==> config.mk <==
export PLATFORM = asap7
export DESIGN_NAME = rgb_stream_source
export DESIGN_NICKNAME = d
export VERILOG_FILES = /design/src/rtl/video_stream_pkg.sv /design/src/rtl/video_timing_counter.sv /design/src/rtl/rgb_stream_source.sv
export SDC_FILE = /design/constraint.sdc
export NUM_CORES = 1
export LEC_CHECK = 0
export ABC_AREA = 1
export BUFFER_PORTS_ARGS = -buffer_cell BUFx2_ASAP7_75t_R
export CORE_MARGIN = 1
export CORE_UTILIZATION = 45
export CORNER = BC
export CTS_BUF_LIST = BUFx2_ASAP7_75t_R
export DETAILED_ROUTE_END_ITERATION = 8
export GPL_TIMING_DRIVEN = 0
export PLACE_DENSITY = 0.64
export SYNTH_ARGS = -nofsm -noshare
export SYNTH_HDL_FRONTEND = slang
export SYNTH_SLANG_ARGS = --single-unit
==> constraint.sdc <==
# times in ps, capacitances in fF
create_clock -name clk -period 280 [get_ports clk]
set_input_delay 28 -clock clk [delete_from_list [all_inputs] [get_ports clk]]
set_output_delay 28 -clock clk [all_outputs]
set_load 2 [all_outputs]
==> src/rtl/video_stream_pkg.sv <==
// video_stream_pkg
// Shared types and helpers for the video stream source.
//   state_t     : transmitter FSM states (IDLE, RUN, DRAIN)
//   rgb_pixel_t : packed {r, g, b} pixel at PIX_W bits per channel
//   timing_t    : per-slot timing flags carried down the alignment pipe
//   calc_total  : line/frame total from active size and porch widths
package video_stream_pkg;

  typedef enum logic [1:0] {
    IDLE  = 2'd0,
    RUN   = 2'd1,
    DRAIN = 2'd2
  } state_t;

  localparam int PIX_W = 8;

  typedef struct packed {
    logic [PIX_W-1:0] r;
    logic [PIX_W-1:0] g;
    logic [PIX_W-1:0] b;
  } rgb_pixel_t;

  typedef struct packed {
    logic de;
    logic hsync;
    logic vsync;
    logic last;
  } timing_t;

  function automatic int calc_total(input int active, input int fp,
                                    input int sync, input int bp);
    return active + fp + sync + bp;
  endfunction

endpackage

==> src/rtl/video_timing_counter.sv <==
// video_timing_counter
// Horizontal/vertical slot counters with raster timing decode.
// Ports:
//   clk, rstn : clock, asynchronous active-low reset
//   clr       : synchronous return of both counters to slot (0,0)
//   en        : advance one slot per clock; decode outputs are 0 when low
//   bar       : colour-bar index of the current slot (only with
//               RGB_SRC_TEST_PATTERN_EN defined)
//   de, hsync, vsync : active-video and sync flags of the current slot
//   last      : current slot is the final slot of the frame
module video_timing_counter
  import video_stream_pkg::*;
#(
  parameter int H_ACTIVE = 320,
  parameter int H_FP     = 8,
  parameter int H_SYNC   = 16,
  parameter int H_BP     = 8,
  parameter int V_ACTIVE = 240,
  parameter int V_FP     = 2,
  parameter int V_SYNC   = 2,
  parameter int V_BP     = 2
) (
  input  logic       clk,
  input  logic       rstn,
  input  logic       clr,
  input  logic       en,
`ifdef RGB_SRC_TEST_PATTERN_EN
  output logic [2:0] bar,
`endif
  output logic       de,
  output logic       hsync,
  output logic       vsync,
  output logic       last
);

  localparam int H_TOTAL = calc_total(H_ACTIVE, H_FP, H_SYNC, H_BP);
  localparam int V_TOTAL = calc_total(V_ACTIVE, V_FP, V_SYNC, V_BP);
  localparam int HW      = $clog2(H_TOTAL);
  localparam int VW      = $clog2(V_TOTAL);

  logic [HW-1:0] h_cnt_reg;
  logic [VW-1:0] v_cnt_reg;
  int            h_i;
  int            v_i;
  logic          h_last;
  logic          v_last;

  assign h_i    = int'(h_cnt_reg);
  assign v_i    = int'(v_cnt_reg);
  assign h_last = (h_i == H_TOTAL - 1);
  assign v_last = (v_i == V_TOTAL - 1);

  always_ff @(posedge clk or negedge rstn) begin
    if (!rstn) begin
      h_cnt_reg <= '0;
      v_cnt_reg <= '0;
    end else if (clr) begin
      h_cnt_reg <= '0;
      v_cnt_reg <= '0;
    end else if (en) begin
      if (h_last) begin
        h_cnt_reg <= '0;
        v_cnt_reg <= v_last ? '0 : v_cnt_reg + VW'(1);
      end else begin
        h_cnt_reg <= h_cnt_reg + HW'(1);
      end
    end
  end

  // Flags are qualified by en so idle/drain cycles never look like slots.
  assign de    = en && (h_i < H_ACTIVE) && (v_i < V_ACTIVE);
  assign hsync = en && (h_i >= H_ACTIVE + H_FP) && (h_i < H_ACTIVE + H_FP + H_SYNC);
  assign vsync = en && (v_i >= V_ACTIVE + V_FP) && (v_i < V_ACTIVE + V_FP + V_SYNC);
  assign last  = en && h_last && v_last;

`ifdef RGB_SRC_TEST_PATTERN_EN
  // Eight equal-width bars across the active line; only meaningful while de.
  assign bar = 3'((h_i * 8) / H_ACTIVE);
`endif

endmodule

==> src/rtl/rgb_stream_source.sv <==
// rgb_stream_source
// Raster video transmitter: generates vsync/hsync/de, reads packed RGB
// pixels from a frame memory and drives per-channel pixel outputs.
// Optional build macro RGB_SRC_TEST_PATTERN_EN adds i_pattern, which
// replaces memory pixels by eight vertical colour bars for a whole frame.
// Ports:
//   clk, rstn       : clock, asynchronous active-low reset
//   i_start         : start request, honoured only when idle
//   i_continuous    : sampled at the last slot; 1 runs another frame
//   o_busy          : frame in progress or pipeline draining
//   o_frame_done    : pulse as the last slot of a frame leaves the outputs
//   o_rd_en/o_rd_addr/i_rd_data : frame memory read port ({R,G,B},
//                     data valid MEM_LAT clocks after o_rd_en)
//   o_vsync, o_hsync, o_de, o_r/g/b_data : output video stream
module rgb_stream_source
  import video_stream_pkg::*;
#(
  parameter int WIDTH    = 8,
  parameter int H_ACTIVE = 320,
  parameter int H_FP     = 8,
  parameter int H_SYNC   = 16,
  parameter int H_BP     = 8,
  parameter int V_ACTIVE = 240,
  parameter int V_FP     = 2,
  parameter int V_SYNC   = 2,
  parameter int V_BP     = 2,
  parameter int ADDR_W   = 17,
  parameter int MEM_LAT  = 1
) (
  input  logic               clk,
  input  logic               rstn,
  input  logic               i_start,
  input  logic               i_continuous,
`ifdef RGB_SRC_TEST_PATTERN_EN
  input  logic               i_pattern,
`endif
  output logic               o_busy,
  output logic               o_frame_done,
  output logic               o_rd_en,
  output logic [ADDR_W-1:0]  o_rd_addr,
  input  logic [3*WIDTH-1:0] i_rd_data,
  output logic               o_vsync,
  output logic               o_hsync,
  output logic               o_de,
  output logic [WIDTH-1:0]   o_r_data,
  output logic [WIDTH-1:0]   o_g_data,
  output logic [WIDTH-1:0]   o_b_data
);

  localparam int DW = (MEM_LAT + 1 > 1) ? $clog2(MEM_LAT + 1) : 1;

  state_t            state_reg;
  state_t            state_next;
  logic [DW-1:0]     drain_cnt_reg;
  logic [ADDR_W-1:0] rd_addr_reg;
  logic              run;
  logic              de_c;
  logic              hsync_c;
  logic              vsync_c;
  logic              last_c;
  timing_t           tm_c;
  timing_t           tm_sr_reg [MEM_LAT];
  timing_t           tm_d;

  assign run  = (state_reg == RUN);
  assign tm_c = {de_c, hsync_c, vsync_c, last_c};
  assign tm_d = tm_sr_reg[MEM_LAT-1];

`ifdef RGB_SRC_TEST_PATTERN_EN
  logic [2:0] bar_c;
  logic [2:0] bar_sr_reg [MEM_LAT];
  logic [2:0] bar_d;
  logic       pattern_reg;

  assign bar_d = bar_sr_reg[MEM_LAT-1];

  // Captured at every frame start (fresh start or seamless continuation).
  always_ff @(posedge clk or negedge rstn) begin
    if (!rstn) begin
      pattern_reg <= 1'b0;
    end else if ((state_reg == IDLE && i_start) || (run && last_c && i_continuous)) begin
      pattern_reg <= i_pattern;
    end
  end
`endif

  video_timing_counter #(
    .H_ACTIVE (H_ACTIVE),
    .H_FP     (H_FP),
    .H_SYNC   (H_SYNC),
    .H_BP     (H_BP),
    .V_ACTIVE (V_ACTIVE),
    .V_FP     (V_FP),
    .V_SYNC   (V_SYNC),
    .V_BP     (V_BP)
  ) u_timing (
    .clk   (clk),
    .rstn  (rstn),
    .clr   (state_reg == IDLE),
    .en    (run),
`ifdef RGB_SRC_TEST_PATTERN_EN
    .bar   (bar_c),
`endif
    .de    (de_c),
    .hsync (hsync_c),
    .vsync (vsync_c),
    .last  (last_c)
  );

  always_ff @(posedge clk or negedge rstn) begin
    if (!rstn) begin
      state_reg <= IDLE;
    end else begin
      state_reg <= state_next;
    end
  end

  always_comb begin
    state_next = state_reg;
    o_busy     = 1'b0;
    o_rd_en    = 1'b0;
    case (state_reg)
      IDLE: begin
        if (i_start) state_next = RUN;
      end
      RUN: begin
        o_busy = 1'b1;
`ifdef RGB_SRC_TEST_PATTERN_EN
        o_rd_en = de_c && !pattern_reg;
`else
        o_rd_en = de_c;
`endif
        if (last_c && !i_continuous) state_next = DRAIN;
      end
      DRAIN: begin
        o_busy = 1'b1;
        if (int'(drain_cnt_reg) == MEM_LAT) state_next = IDLE;
      end
      default: state_next = IDLE;
    endcase
  end

  // DRAIN lasts MEM_LAT+1 clocks: enough for the final slot to reach the outputs.
  always_ff @(posedge clk or negedge rstn) begin
    if (!rstn) begin
      drain_cnt_reg <= '0;
    end else if (state_reg == DRAIN) begin
      drain_cnt_reg <= drain_cnt_reg + DW'(1);
    end else begin
      drain_cnt_reg <= '0;
    end
  end

  // Address clears at the last slot so a continued frame starts at 0
  // and the port reads 0 once the source goes idle.
  always_ff @(posedge clk or negedge rstn) begin
    if (!rstn) begin
      rd_addr_reg <= '0;
    end else if (state_reg == IDLE || (run && last_c)) begin
      rd_addr_reg <= '0;
    end else if (run && de_c) begin
      rd_addr_reg <= rd_addr_reg + ADDR_W'(1);
    end
  end

  assign o_rd_addr = rd_addr_reg;

  // Timing flags wait MEM_LAT clocks so they line up with the read data.
  for (genvar gi = 0; gi < MEM_LAT; gi++) begin : g_align
    always_ff @(posedge clk or negedge rstn) begin
      if (!rstn) begin
        tm_sr_reg[gi] <= '0;
`ifdef RGB_SRC_TEST_PATTERN_EN
        bar_sr_reg[gi] <= '0;
`endif
      end else begin
        tm_sr_reg[gi] <= (gi == 0) ? tm_c : tm_sr_reg[(gi == 0) ? 0 : gi-1];
`ifdef RGB_SRC_TEST_PATTERN_EN
        bar_sr_reg[gi] <= (gi == 0) ? bar_c : bar_sr_reg[(gi == 0) ? 0 : gi-1];
`endif
      end
    end
  end

  always_ff @(posedge clk or negedge rstn) begin
    if (!rstn) begin
      o_de         <= 1'b0;
      o_hsync      <= 1'b0;
      o_vsync      <= 1'b0;
      o_frame_done <= 1'b0;
      o_r_data     <= '0;
      o_g_data     <= '0;
      o_b_data     <= '0;
    end else begin
      o_de         <= tm_d.de;
      o_hsync      <= tm_d.hsync;
      o_vsync      <= tm_d.vsync;
      o_frame_done <= tm_d.last;
      if (!tm_d.de) begin
        o_r_data <= '0;
        o_g_data <= '0;
        o_b_data <= '0;
      end
`ifdef RGB_SRC_TEST_PATTERN_EN
      else if (pattern_reg) begin
        o_r_data <= {WIDTH{bar_d[2]}};
        o_g_data <= {WIDTH{bar_d[1]}};
        o_b_data <= {WIDTH{bar_d[0]}};
      end
`endif
      else begin
        o_r_data <= i_rd_data[3*WIDTH-1 -: WIDTH];
        o_g_data <= i_rd_data[2*WIDTH-1 -: WIDTH];
        o_b_data <= i_rd_data[WIDTH-1 -: WIDTH];
      end
    end
  end

endmodule

# --- Word level (Yosys, flattened, before mapping) ---
# Cells that the tools add are included.
op_classes:
  n_mux: 19
  reduce_logical: 20
  add_sub_neg: 4
  eq_ne: 7
  order_cmp: 6
op_table:
  columns: ["op", "n"]
  rows:
  - ["$mux 8", 7]
  - ["$mux 17", 2]
  - ["$mux 9", 3]
  - ["$lt 9x9->1 const B", 2]
  - ["$add 17x1->17 const B", 1]
  - ["$lt 8x8->1 const B", 2]
  - ["$logic_and 1x1->1", 11]
  - ["$add 9x1->9 const B", 1]
  - ["$eq 9x9->1 const B", 1]
  - ["$ge 9x9->1 const B", 1]
  - ["$add 8x1->8 const B", 1]
  - ["$eq 8x5->1 const B", 1]
  - ["$ge 8x8->1 const B", 1]
  - ["$mux 2", 3]
  - ["$pmux 2 s3", 1]
  - ["$reduce_bool 2->1", 3]
  - ["$ne 2x2->1 const B", 2]
  - ["$mux 1", 3]
  - ["$reduce_and 3->1", 1]
  - ["$eq 2x1->1 const B", 1]
  - ["$eq 2x2->1 const B", 1]
  - ["$logic_not 2->1", 1]
  - ["$ne 2x1->1 const B", 1]
  - ["$reduce_and 2->1", 1]
  - ["4 further kinds", 4]
totals:
  in_bits: 28
  reg_bits: 69
  out_inout_bits: 47

# --- Logic depth before layout (Yosys ltp) ---
# Gate-level depths: netlist (run 1).
depth:
  ltp_word: 6
  depth_mapped: 10
  ltp_nobuf: 9

# --- By module ---
# Synthesis (run 1) repeated with hierarchy kept, for this count alone.
unflattened:
  hier_cells: 372
  area_unflattened_um2: 52.969
by_module_without_submodules:
  columns: ["mod", "area_per_inst_um2", "cells_each", "n_inst"]
  rows:
  - ["rgb_stream_source", 34.569, 232, 1]
  - ["video_timing_counter", 18.400, 140, 1]

# --- Worst setup path before layout (run 1) ---
# OpenSTA, ideal clock, no wires.
synth_path:
  path_type: "reg-to-reg"
  from: "register state_reg[1]"
  to: "register rd_addr_reg[8], in the netlist o_rd_addr[8]"
  t_required_ps: 265.2
  stages_incl_launch_ff: 11
  path_slack_ps: 80.7
  synth_period_minus_slack_ps: 199.3
  path_buffers: 1
  arrival_time_ps: 184.5
  path_cell_list: "DFFASRHQNx1 -> BUFx12f -> INVx11 -> NOR2x2 -> INVx6 -> NOR2x2 -> NAND2x2 -> NOR2x2 -> NAND2x2 -> NAND2x2 -> NOR2x2"
synth_via:
  elab_chain_len: 6
synth_lines:
  columns: ["item", "line_no", "text"]
  rows:
  - ["start: declaration", "rgb_stream_source.sv:52", "state_t state_reg;"]
  - ["start signal: assignment", "rgb_stream_source.sv:114", "state_reg <= state_next;"]
  - ["$eq 2x1->1", "rgb_stream_source.sv:65", "assign run = (state_reg == RUN);"]
  - ["$logic_and 1x1->1 (2 in series)", "video_timing_counter.sv:74", "assign last = en && h_last && v_last;"]
  - ["$logic_and 1x1->1", "rgb_stream_source.sv:159", "end else if (state_reg == IDLE || (run && last_c)) begin"]
  - ["$logic_or 1x1->1", "rgb_stream_source.sv:159", null]
  - ["$mux 17 or $reduce_bool 2->1 (tied branches)", null, null]
  - ["end signal: assignment", "rgb_stream_source.sv:162", "rd_addr_reg <= rd_addr_reg + ADDR_W'(1);"]
  - ["end: declaration", "rgb_stream_source.sv:55", "logic [ADDR_W-1:0] rd_addr_reg;"]
# Several ways; a longest one is shown, not always the timed one.
# A chain may end at the register's enable or synchronous reset.

# --- Worst setup path in the final report (run 1) ---
layout_path:
  from: "register u_timing.v_cnt_reg[4]"
  to: "output port o_rd_en"
layout_via:
  elab_chain_len: 3
layout_lines:
  columns: ["item", "line_no", "text"]
  rows:
  - ["start: declaration", "video_timing_counter.sv:42", "logic [VW-1:0] v_cnt_reg;"]
  - ["start signal: assignment", "video_timing_counter.sv:63", "v_cnt_reg <= v_last ? '0 : v_cnt_reg + VW'(1);"]
  - ["$lt 8x8->1", "video_timing_counter.sv:71", "assign de = en && (h_i < H_ACTIVE) && (v_i < V_ACTIVE);"]
  - ["$logic_and 1x1->1", "video_timing_counter.sv:71", null]
  - ["$mux 1", "rgb_stream_source.sv:122", "case (state_reg)"]
  - ["end: declaration", "rgb_stream_source.sv:39", "output logic o_rd_en,"]
# No other way between the ends.

==> results of run 1 <==
==> metal layers <==
| layer | vias up | share of wire [%] | wire length (um) |
|---|---|---|---|
| M1 | 1423 | - | - |
| M2 | 1919 | 39 | 379 |
| M3 | 145 | 50 | 481 |
| M4 | 55 | 6.8 | 66 |
| M5 | 0 | 4.2 | 41 |
| M6 | 0 | 0 | 0 |
| M7 | - | 0 | 0 |
==> layout by cell type (no fill, tap or decap), types with 2 or more instances in the layout <==
master       instances
NAND3x1             11
NAND2x2              6
NOR2x1              42
NAND2x1             20
OA21x2              10
BUFx12f              2
INVx5                2
NOR3x2               2
INVx1               72
OAI21x1             16
AND2x2              34
XOR2x2               7
AND3x1              10
NOR3x1               2
AO21x1              10
NOR2x2               5
OAI22x1              2
TIEHIx1             69
DFFASRHQNx1         69
INVx2                5
BUFx2              135
INVx4                2
AOI21x1             16
==> per-stage QoR <==
step / total power, W / hold WS (ps)
2_1_floorplan: 0.0006196 / 11.10
3_3_place_gp: 0.0006945 / 30.94
3_5_place_dp: 0.0006978 / 31.30
4_1_cts: 0.0009083 / 0.08020
5_1_grt: 0.0009403 / 2.060
6_report: 0.0009006 / 4.120
==> cell type report <==
cell class | instances | area share (%)
Multi-Input combinational cell | 204 | 32.37
Inverter | 77 | 5.327
Sequential cell | 69 | 38.38
Clock buffer | 9 | 0.9628
Buffer | 5 | 1.198
Tap cell | 78 | 3.338
Tie cell | 69 | 4.429
Clock inverter | 6 | 0.7274
Timing Repair Buffer | 124 | 13.26
==> final timing paths <==
kind / start / endpoint / slack (ps) / cells past startpoint
max: u_timing.v_cnt_reg[4] / o_rd_en / 38 / 5
min: i_continuous / state_reg[1] / 4 / 3
max reg2reg: state_reg[1] / o_rd_addr[8] / 61 / 10
min reg2reg: tm_d[1] / o_vsync / 32 / 1
max in group asynchronous: rstn / o_b_data[2] / 203 / 1
min in group asynchronous: rstn / u_timing.v_cnt_reg[5] / 23 / 1
==> logic make-up after synthesis <==
group	share of synthesized area, %
simple gates	27.47
buf+inv	8.437
flops	49.63
compound gates	12.25
xor+xnor	2.130
other cells	0.08299
==> power by group through the flow <==
stage | combinational, W | sequential [W] | clock, W
finish | 0.000337 | 0.000367 | 0.000197
floorplan | 0.000249 | 0.000371 | 0
global placement | 0.000320 | 0.000374 | 0
global route | 0.000355 | 0.000370 | 0.000216
CTS | 0.000338 | 0.000367 | 0.000203
detailed placement | 0.000323 | 0.000375 | 0
==> tightest hold or removal path, stage by stage <==
cell and delay [ps]:
BUFx2 11, NOR2x1 9, OR2x2 17
==> metrics.csv, run 1 <==
metric,value,unit
largest_reg_flops,17,
hold_violations,0,
critPathRequiredTime,252,ps
placedInstanceArea,63.35,sq um
relSlewSlack,24.97,%
drive_above_1_share,38.72,%
arrival,214,ps
critPathBufInv,2,
antenna_cells,0,
wl_per_cell,1.512,um
grt_start_max_net_pins,70,
die-area,164.4,sq um
slew_viol_final,0,
htree_levels,3,
cap_violations,0,
dr_total_vias,3542,
grt_busiest_layer,M2,
p_int,0.0005333,W
cts_tree,built,
yosys_warnings,1,
grtUsagem3,14.76,%
p_switching,0.0003673,W
drtIter0Drc,23,
detail_route.first_pass.iterations,4,
regArea,26.16,sq um
synth_area_leader_cell,DFFASRHQNx1,
cts_setup_buffers,0,
vias_per_cell,5.526,
critPathSlowestCell,DFFASRHQNx1,
ys_seq_area_share,49.63,%
rsz0062_at_grt,no,
fin_nets,587,
synth_top_area_share,49.63,%
ys_ff_latch,69,
multiInputGateArea,22.06,sq um
dp_cells,576,
hold_class,input pin to register,
dp_hpwl,687,um
worstMarginPinSlew,240.1,ps
postCtsResizedCells,0,
drt_wl_total,969,um
grt_pass1_wl,1.599,mm
groute.layer.m2.usage,16.85,%
setup_tns,0,ps
finalClockSkew,4.967,ps
crit_family,simple AND/OR/NAND/NOR gates,
synth_commonest_cells,"72 x INVx1, 69 x DFFASRHQNx1, 42 x NOR2x1, 34 x AND2x2, 20 x NAND2x1",
async_reset_ff_share,100.0,%
avgSynthCellArea,0.1481,sq um
ant_nets,0,
path_class,register to primary output,
grt_remaining_overflow,0,
max_freq,4.127,GHz
finalCritPeriodShare,86.53,%
synthCells,356,
dp_slack,65.34,ps
clockBufferDepth,2,
path_cells,NOR2x1 > NAND2x2 > INVx1 > NOR3x2 > BUFx2,
cp_slowest_stage_delay,53,ps
clock_latency,48,ps
cts_buffers,9,
grtUsageTotal,7.520,%
peakVddDrop,7.034,mV
pwr-share-clk,21.9,%
final.min_clock_period,242.3,ps
cts_sinks,69,
rows,39,
finalInstanceArea,68.15,sq um
combPwrFrac,37.4,%
die_w,12.82,um
finalWorstSetupSlack,37.72,ps
cts_hold_buf,46,
fp.coreArea,113.2,sq um
gp_congestion,0.5215,
leakage,33.27,nW
grt_pass1_vias,3511,
drcViolationCount,0,
io_pins,75,
critPathLaunchType,register,
pwr-share-seq,40.7,%
powerDensity,13220,nW/um^2
cts_root_buf,BUFx2,
final_core_util,60.22,%
netlist-cell-type-count,35,
synth_area_leaders,"DFFASRHQNx1 50%, NOR2x1 7.0%, INVx1 6.0%",
yosysMostFrequentCell,INVx1,
io_buffers,74,
outcome,"complete, no violations",
use_m4,2.162,%
setup_violations,0,
p_sw_share,40.78,%
cp_max_fo,10,
synthFlopType,DFFASRHQNx1,
floorplan.initialDensity,46.58,%
syn_area,52.71,sq um
fp.dieH,12.82,um
layout.cells.non_filler,641,
n_fill_cell,622,
critPathCaptureType,primary output,
synthToLayoutAreaGrowth,29.29,%
path_clk_slew,25,ps
(Power assumes the default switching activity.)
==> inputs of run 2 (changes only) <==
- ABC_CLOCK_PERIOD_IN_PS: unset -> 280
- CORE_ASPECT_RATIO: unset -> 1.4
==> run 2 against run 1 <==
Clock skew grew 0.81 ps. Sequential power hardly changed. Flip-flop and latch count stayed put. Via count is 1.7% higher. Setup slack worse by 1.1 ps. Power increased by 2.9%. Critical path depth grew 1. Register-to-register slack got worse by 5 ps. Clock power is 13% higher. Sequential share of layout area down 0.67 points. Maximum frequency down 0.47%. First-iteration DRC count rose to 3.3 times the previous value.
==> metrics.csv, run 2 (synthesized netlist as in run 1, its figures left out) <==
metric,value,unit,change
outcome,"complete, no violations",,unchanged
slew_viol_final,0,,unchanged
dp_slack,64.30,ps,was 65.34 ps
ant_nets,0,,unchanged
finalCritPeriodShare,86.94,%,was 86.53%
gp_congestion,0.5344,,was 0.5215
path_clk_slew,33,ps,was 25 ps
rsz0062_at_grt,no,,unchanged
drtIter0Drc,76,,was 23
setup_tns,0,ps,unchanged
die_w,11.15,um,was 12.82 um
fp.coreArea,115.1,sq um,was 113.2 sq um
floorplan.initialDensity,45.78,%,was 46.58%
setup_violations,0,,unchanged
grt_pass1_vias,3623,,was 3511
cts_root_buf,BUFx2,,unchanged
cts_sinks,69,,unchanged
grt_remaining_overflow,0,,unchanged
antenna_cells,0,,unchanged
final_cell_mix,"137 x BUFx2, 72 x INVx1, 69 x DFFASRHQNx1, 69 x TIEHIx1, 42 x NOR2x1",,"was 135 x BUFx2, 72 x INVx1, 69 x DFFASRHQNx1, 69 x TIEHIx1, 42 x NOR2x1"
r2r_setup_slack,56,ps,was 61 ps
largest_reg_flops,17,,unchanged
fin_nets,589,,was 587
dp_cells,592,,was 576
peakVddDrop,3.745,mV,was 7.034 mV
leakage,33.53,nW,was 33.27 nW
final_common_cell,BUFx2,,unchanged
critPathBufInv,4,,was 2
drive_above_1_share,39.05,%,was 38.72%
hold_class,input pin to register,,unchanged
powerDensity,13360,nW/um^2,was 13220 nW/um^2
startpoint,state_reg[1],,was u_timing.v_cnt_reg[4]
reg2reg_from,u_timing.h_cnt_reg[3],,was state_reg[1]
crit_family,buffers and inverters,,was simple AND/OR/NAND/NOR gates
cp_max_fo,10,,unchanged
relSlewSlack,21.92,%,was 24.97%
dr_total_vias,3603,,was 3542
fp.dieH,14.80,um,was 12.82 um
path_cells,BUFx12f > INVx11 > NOR2x2 > INVx6 > NOR3x2 > BUFx2,,was NOR2x1 > NAND2x2 > INVx1 > NOR3x2 > BUFx2
cts_setup_buffers,0,,unchanged
path_class,register to primary output,,unchanged
wl_per_cell,1.458,um,was 1.512 um
clock_latency,50,ps,was 48 ps
max_freq,4.108,GHz,was 4.127 GHz
synthToLayoutAreaGrowth,31.59,%,was 29.29%
critPathLaunchType,register,,unchanged
cts_hold_buf,52,,was 46
final.min_clock_period,243.4,ps,was 242.3 ps
layout.cells.non_filler,660,,was 641
dp_hpwl,702.8,um,was 687 um
drcViolationCount,0,,unchanged
clockBufferDepth,2,,unchanged
cap_violations,0,,unchanged
postCtsResizedCells,0,,unchanged
arrival,215,ps,was 214 ps
rows,47,,was 39
cts_buffers,9,,unchanged
grtUsageTotal,7.599,%,was 7.520%
hold_violations,0,,unchanged
finalInstanceArea,69.36,sq um,was 68.15 sq um
grt_start_max_net_pins,70,,unchanged
worstMarginPinSlew,249.9,ps,was 240.1 ps
cts_tree,built,,unchanged
grt_pass1_wl,1.595,mm,was 1.599 mm
vias_per_cell,5.459,,was 5.526
critPathCaptureType,primary output,,unchanged
detail_route.first_pass.iterations,3,,was 4
finalWorstSetupSlack,36.58,ps,was 37.72 ps
min_from,i_rd_data[9],,was i_continuous
cp_slowest_stage_delay,52,ps,was 53 ps
die-area,165.0,sq um,was 164.4 sq um
finalClockSkew,5.773,ps,was 4.967 ps
io_buffers,74,,unchanged
htree_levels,3,,unchanged
critPathRequiredTime,252,ps,about the same
critPathSlowestCell,DFFASRHQNx1,,unchanged
placedInstanceArea,63.82,sq um,was 63.35 sq um
drt_wl_total,962,um,was 969 um
io_pins,75,,unchanged
[run 2: changes by cell type in the layout (fill, tap and decap cells not counted), sizes merged]
| cell | delta |
|---|---|
| BUF | +2 |
| CKINVDC | +2 |
| INV | -1 |
[run 2: stage by stage]
step	total power [W]	util, %	hold WS (ps)
4_1_cts	0.0009332	60.25	7.769
6_report	0.0009264	60.25	9.536
3_3_place_gp	0.0006944	55.43	31.00
5_1_grt	0.0009652	60.25	5.358
3_5_place_dp	0.0006981	55.43	31.30
2_1_floorplan	0.0006196	-	11.10
[run 2: path summary, 6_finish.rpt]
path                                 end  cells past startpoint
max in group asynchronous   o_rd_addr[6]                      1
min                          o_g_data[1]                      4
max reg2reg                o_rd_addr[14]                      8
max                              o_rd_en                      6
min in group asynchronous    o_b_data[3]                      1
min reg2reg                      o_hsync                      1
[run 2: worst min-delay path, stage by stage]
cell and delay (ps):
BUFx2 10, BUFx2 12, BUFx2 12, AND2x2 12
[run 2: where the power goes]
part	leakage [nW]	internal (W)	total, W	switching (W)
logic	25.1	0.000152	0.000337	0.000185
registers	7.50	0.000326	0.000367	0.0000415
clock network	0.922	0.0000640	0.000222	0.000158
[run 2: layer usage]
layer,up-vias,wire length [um],part of all wire (%),track usage (%)
M1,1428,-,-,-
M2,1970,325,34,14.43
M3,143,527,55,17.15
M4,62,58,6.0,1.845
M5,0,51,5.3,3.362
M6,0,0,0,0
M7,-,0,0,0
[run 2: layout make-up]
cell class,count,area [sq um]
repair buffers,126,9.185
clock buffers,9,0.6561
well taps,94,2.741
flip-flops and latches,69,26.16
inverters,77,3.630
plain buffers,5,0.8165
multi-input cells,204,22.06
tie cells,69,3.018
clock inverters,7,1.094
fillers,652,45.77
==> inputs of run 3 (changes only) <==
- ABC_CLOCK_PERIOD_IN_PS: 280 -> 220
- PLACE_DENSITY: 0.64 -> 0.66
- clock period: 280 -> 220 ps (I/O delays scaled with it)
==> run 3 against run 2 <==
Wire length rose by 3.5%. Final area increased by 1.8%. Clock power rose by 23%. Critical endpoint is now u_timing.v_cnt_reg[4]. Final cell count grew 2.7%. Power rose by 31%. Register-to-register slack worse by 47 ps. Combinational power increased by 42%. Clock skew decreased by 1.2 ps. Via count grew 1.2%.
==> metrics.csv, run 3 (synthesized netlist as in run 1, its figures left out) <==
metric,value,unit,change
critPathRequiredTime,255,ps,was 252 ps
holdWs,4.873,ps,was 9.536 ps
floorplan.initialDensity,45.78,%,unchanged
clockBufferDepth,2,,unchanged
largest_reg_flops,17,,unchanged
finalCritPeriodShare,95.98,%,
cap_violations,0,,unchanged
slew_viol_final,0,,unchanged
min_from,i_rd_data[5],,was i_rd_data[9]
outcome,"complete, no violations",,unchanged
regArea,26.16,sq um,unchanged
n_fill_cell,644,,was 652
powerDensity,17180,nW/um^2,was 13360 nW/um^2
r2r_cells,8,,unchanged
wl_per_cell,1.469,um,was 1.458 um
wl_m3,546,um,was 527 um
gp_congestion,0.5450,,was 0.5344
setup_violations,0,,unchanged
reg2reg_from,state_reg[1],,was u_timing.h_cnt_reg[3]
leakage,35.71,nW,was 33.53 nW
cts_root_buf,BUFx2,,unchanged
clock_latency,49,ps,was 50 ps
r2r_setup_slack,9,ps,was 56 ps
fp.coreArea,115.1,sq um,unchanged
dp_hpwl,700.6,um,was 702.8 um
drt_wl_total,996,um,was 962 um
final.min_clock_period,211.2,ps,
hold_class,input pin to register,,unchanged
fin_nets,607,,was 589
peakVddDrop,4.917,mV,was 3.745 mV
die_w,11.15,um,unchanged
fp.dieH,14.80,um,unchanged
htree_levels,3,,unchanged
critPathCaptureType,register,,was primary output
relSlewSlack,17.07,%,was 21.92%
drcViolationCount,0,,unchanged
finalClockSkew,4.601,ps,was 5.773 ps
hold_depth,4,,unchanged
worstMarginPinSlew,265.4,ps,was 249.9 ps
m4_length,71,um,was 58 um
synthToLayoutAreaGrowth,34.00,%,was 31.59%
multiInputGateArea,22.12,sq um,was 22.06 sq um
wl_m2,323,um,was 325 um
grt_remaining_overflow,0,,unchanged
grt_pass1_vias,3625,,was 3623
hold_violations,0,,unchanged
vias_per_cell,5.381,,was 5.459
drtIter0Drc,118,,was 76
final_common_cell,BUFx2,,unchanged
cts_sinks,69,,unchanged
rows,47,,unchanged
grt_pass1_wl,1.619,mm,was 1.595 mm
path_clk_slew,30,ps,was 33 ps
io_buffers,74,,unchanged
drive_above_1_share,41.10,%,was 39.05%
cp_max_fo,9,,was 10
layout.cells.non_filler,678,,was 660
startpoint,state_reg[1],,unchanged
grtUsageTotal,7.708,%,was 7.599%
dp_cells,592,,unchanged
final_cell_mix,"137 x BUFx2, 72 x INVx1, 69 x DFFASRHQNx1, 69 x TIEHIx1, 41 x NOR2x1",,"was 137 x BUFx2, 72 x INVx1, 69 x DFFASRHQNx1, 69 x TIEHIx1, 42 x NOR2x1"
max_freq,4.736,GHz,
grt_start_max_net_pins,70,,unchanged
die-area,165.0,sq um,unchanged
dr_total_vias,3648,,was 3603
arrival,246,ps,was 215 ps
detail_route.first_pass.iterations,3,,unchanged
critPathLaunchType,register,,unchanged
ant_nets,0,,unchanged
cts_buffers,9,,unchanged
io_pins,75,,unchanged
cts_tree,built,,unchanged
path_class,register to register,,was register to primary output
antenna_cells,0,,unchanged
==> run 3: cell count changes in the layout (fill, tap and decap cells not counted), sizes merged <==
cell	previous run	this run
BUF	140	158
CKINVDC	2	0
INV	82	84
==> run 3: critical path: stages, from the launching register on <==
cell and delay (ps):
DFFASRHQNx1 52, BUFx12f 20, AND2x2 20, INVx2 14
OAI21x1 16, NAND2x2 23, INVx2 20, OA21x2 19
NOR2x1 7
==> run 3: report_power, final <==
| group | internal, W | switching, W |
|---|---|---|
| sequential | 0.000415 | 0.0000483 |
| clock | 0.0000768 | 0.000195 |
| combinational | 0.000229 | 0.000250 |
| total | 0.000721 | 0.000493 |
==> run 3: layout make-up <==
class                      count  area share, %
inverter                      77          5.140
clock buffer                   9         0.9290
tie                           69          4.273
buffer                         5          1.156
timing repair buffer         144          15.40
sequential                    69          37.04
clock inverter                 7         0.8671
tap                           94          3.881
multi-input combinational    204          31.32
==> run 3: through the flow <==
| step | area, sq um | setup slack (ps) | total power, W | util, % | setup TNS [ps] |
|---|---|---|---|---|---|
| after floorplan | 55.68 | 20.68 | 0.0007885 | - | 0 |
| after global placement | 63.82 | 5.333 | 0.0008837 | 55.43 | 0 |
| after detailed placement | 63.82 | 3.789 | 0.0008882 | 55.43 | 0 |
| after CTS | 69.23 | 2.632 | 0.001179 | 60.13 | 0 |
| after global routing | 70.63 | -0.1889 | 0.001260 | 61.35 | -0.1889 |
| final | 70.63 | 8.837 | 0.001213 | 61.35 | 0 |
==> run 3: what timing repair did <==
item                                    4_1_cts  5_1_grt
setup buffers                                 4       14
resized for setup                             0        1
pin swaps                                     2        1
hold endpoints to repair                     26        0
endpoints found under the setup margin        2        9
hold buffers                                 52        0
==> run 3: path summary, 6_finish.rpt <==
check	to
worst min-delay path	o_b_data[5]
worst min register to register	o_vsync
min in group asynchronous	o_rd_addr[8]
worst max register to register	u_timing.v_cnt_reg[4]
worst max-delay path	u_timing.v_cnt_reg[4]
max in group asynchronous	o_b_data[1]
==> run 3: routing by layer <==
metal  global-route usage, %  part of all wire [%]
M7                         0                     0
M6                         0                     0
M5                     3.006                   5.4
M4                     2.164                   7.1
M3                     17.81                    55
M2                     14.25                    32
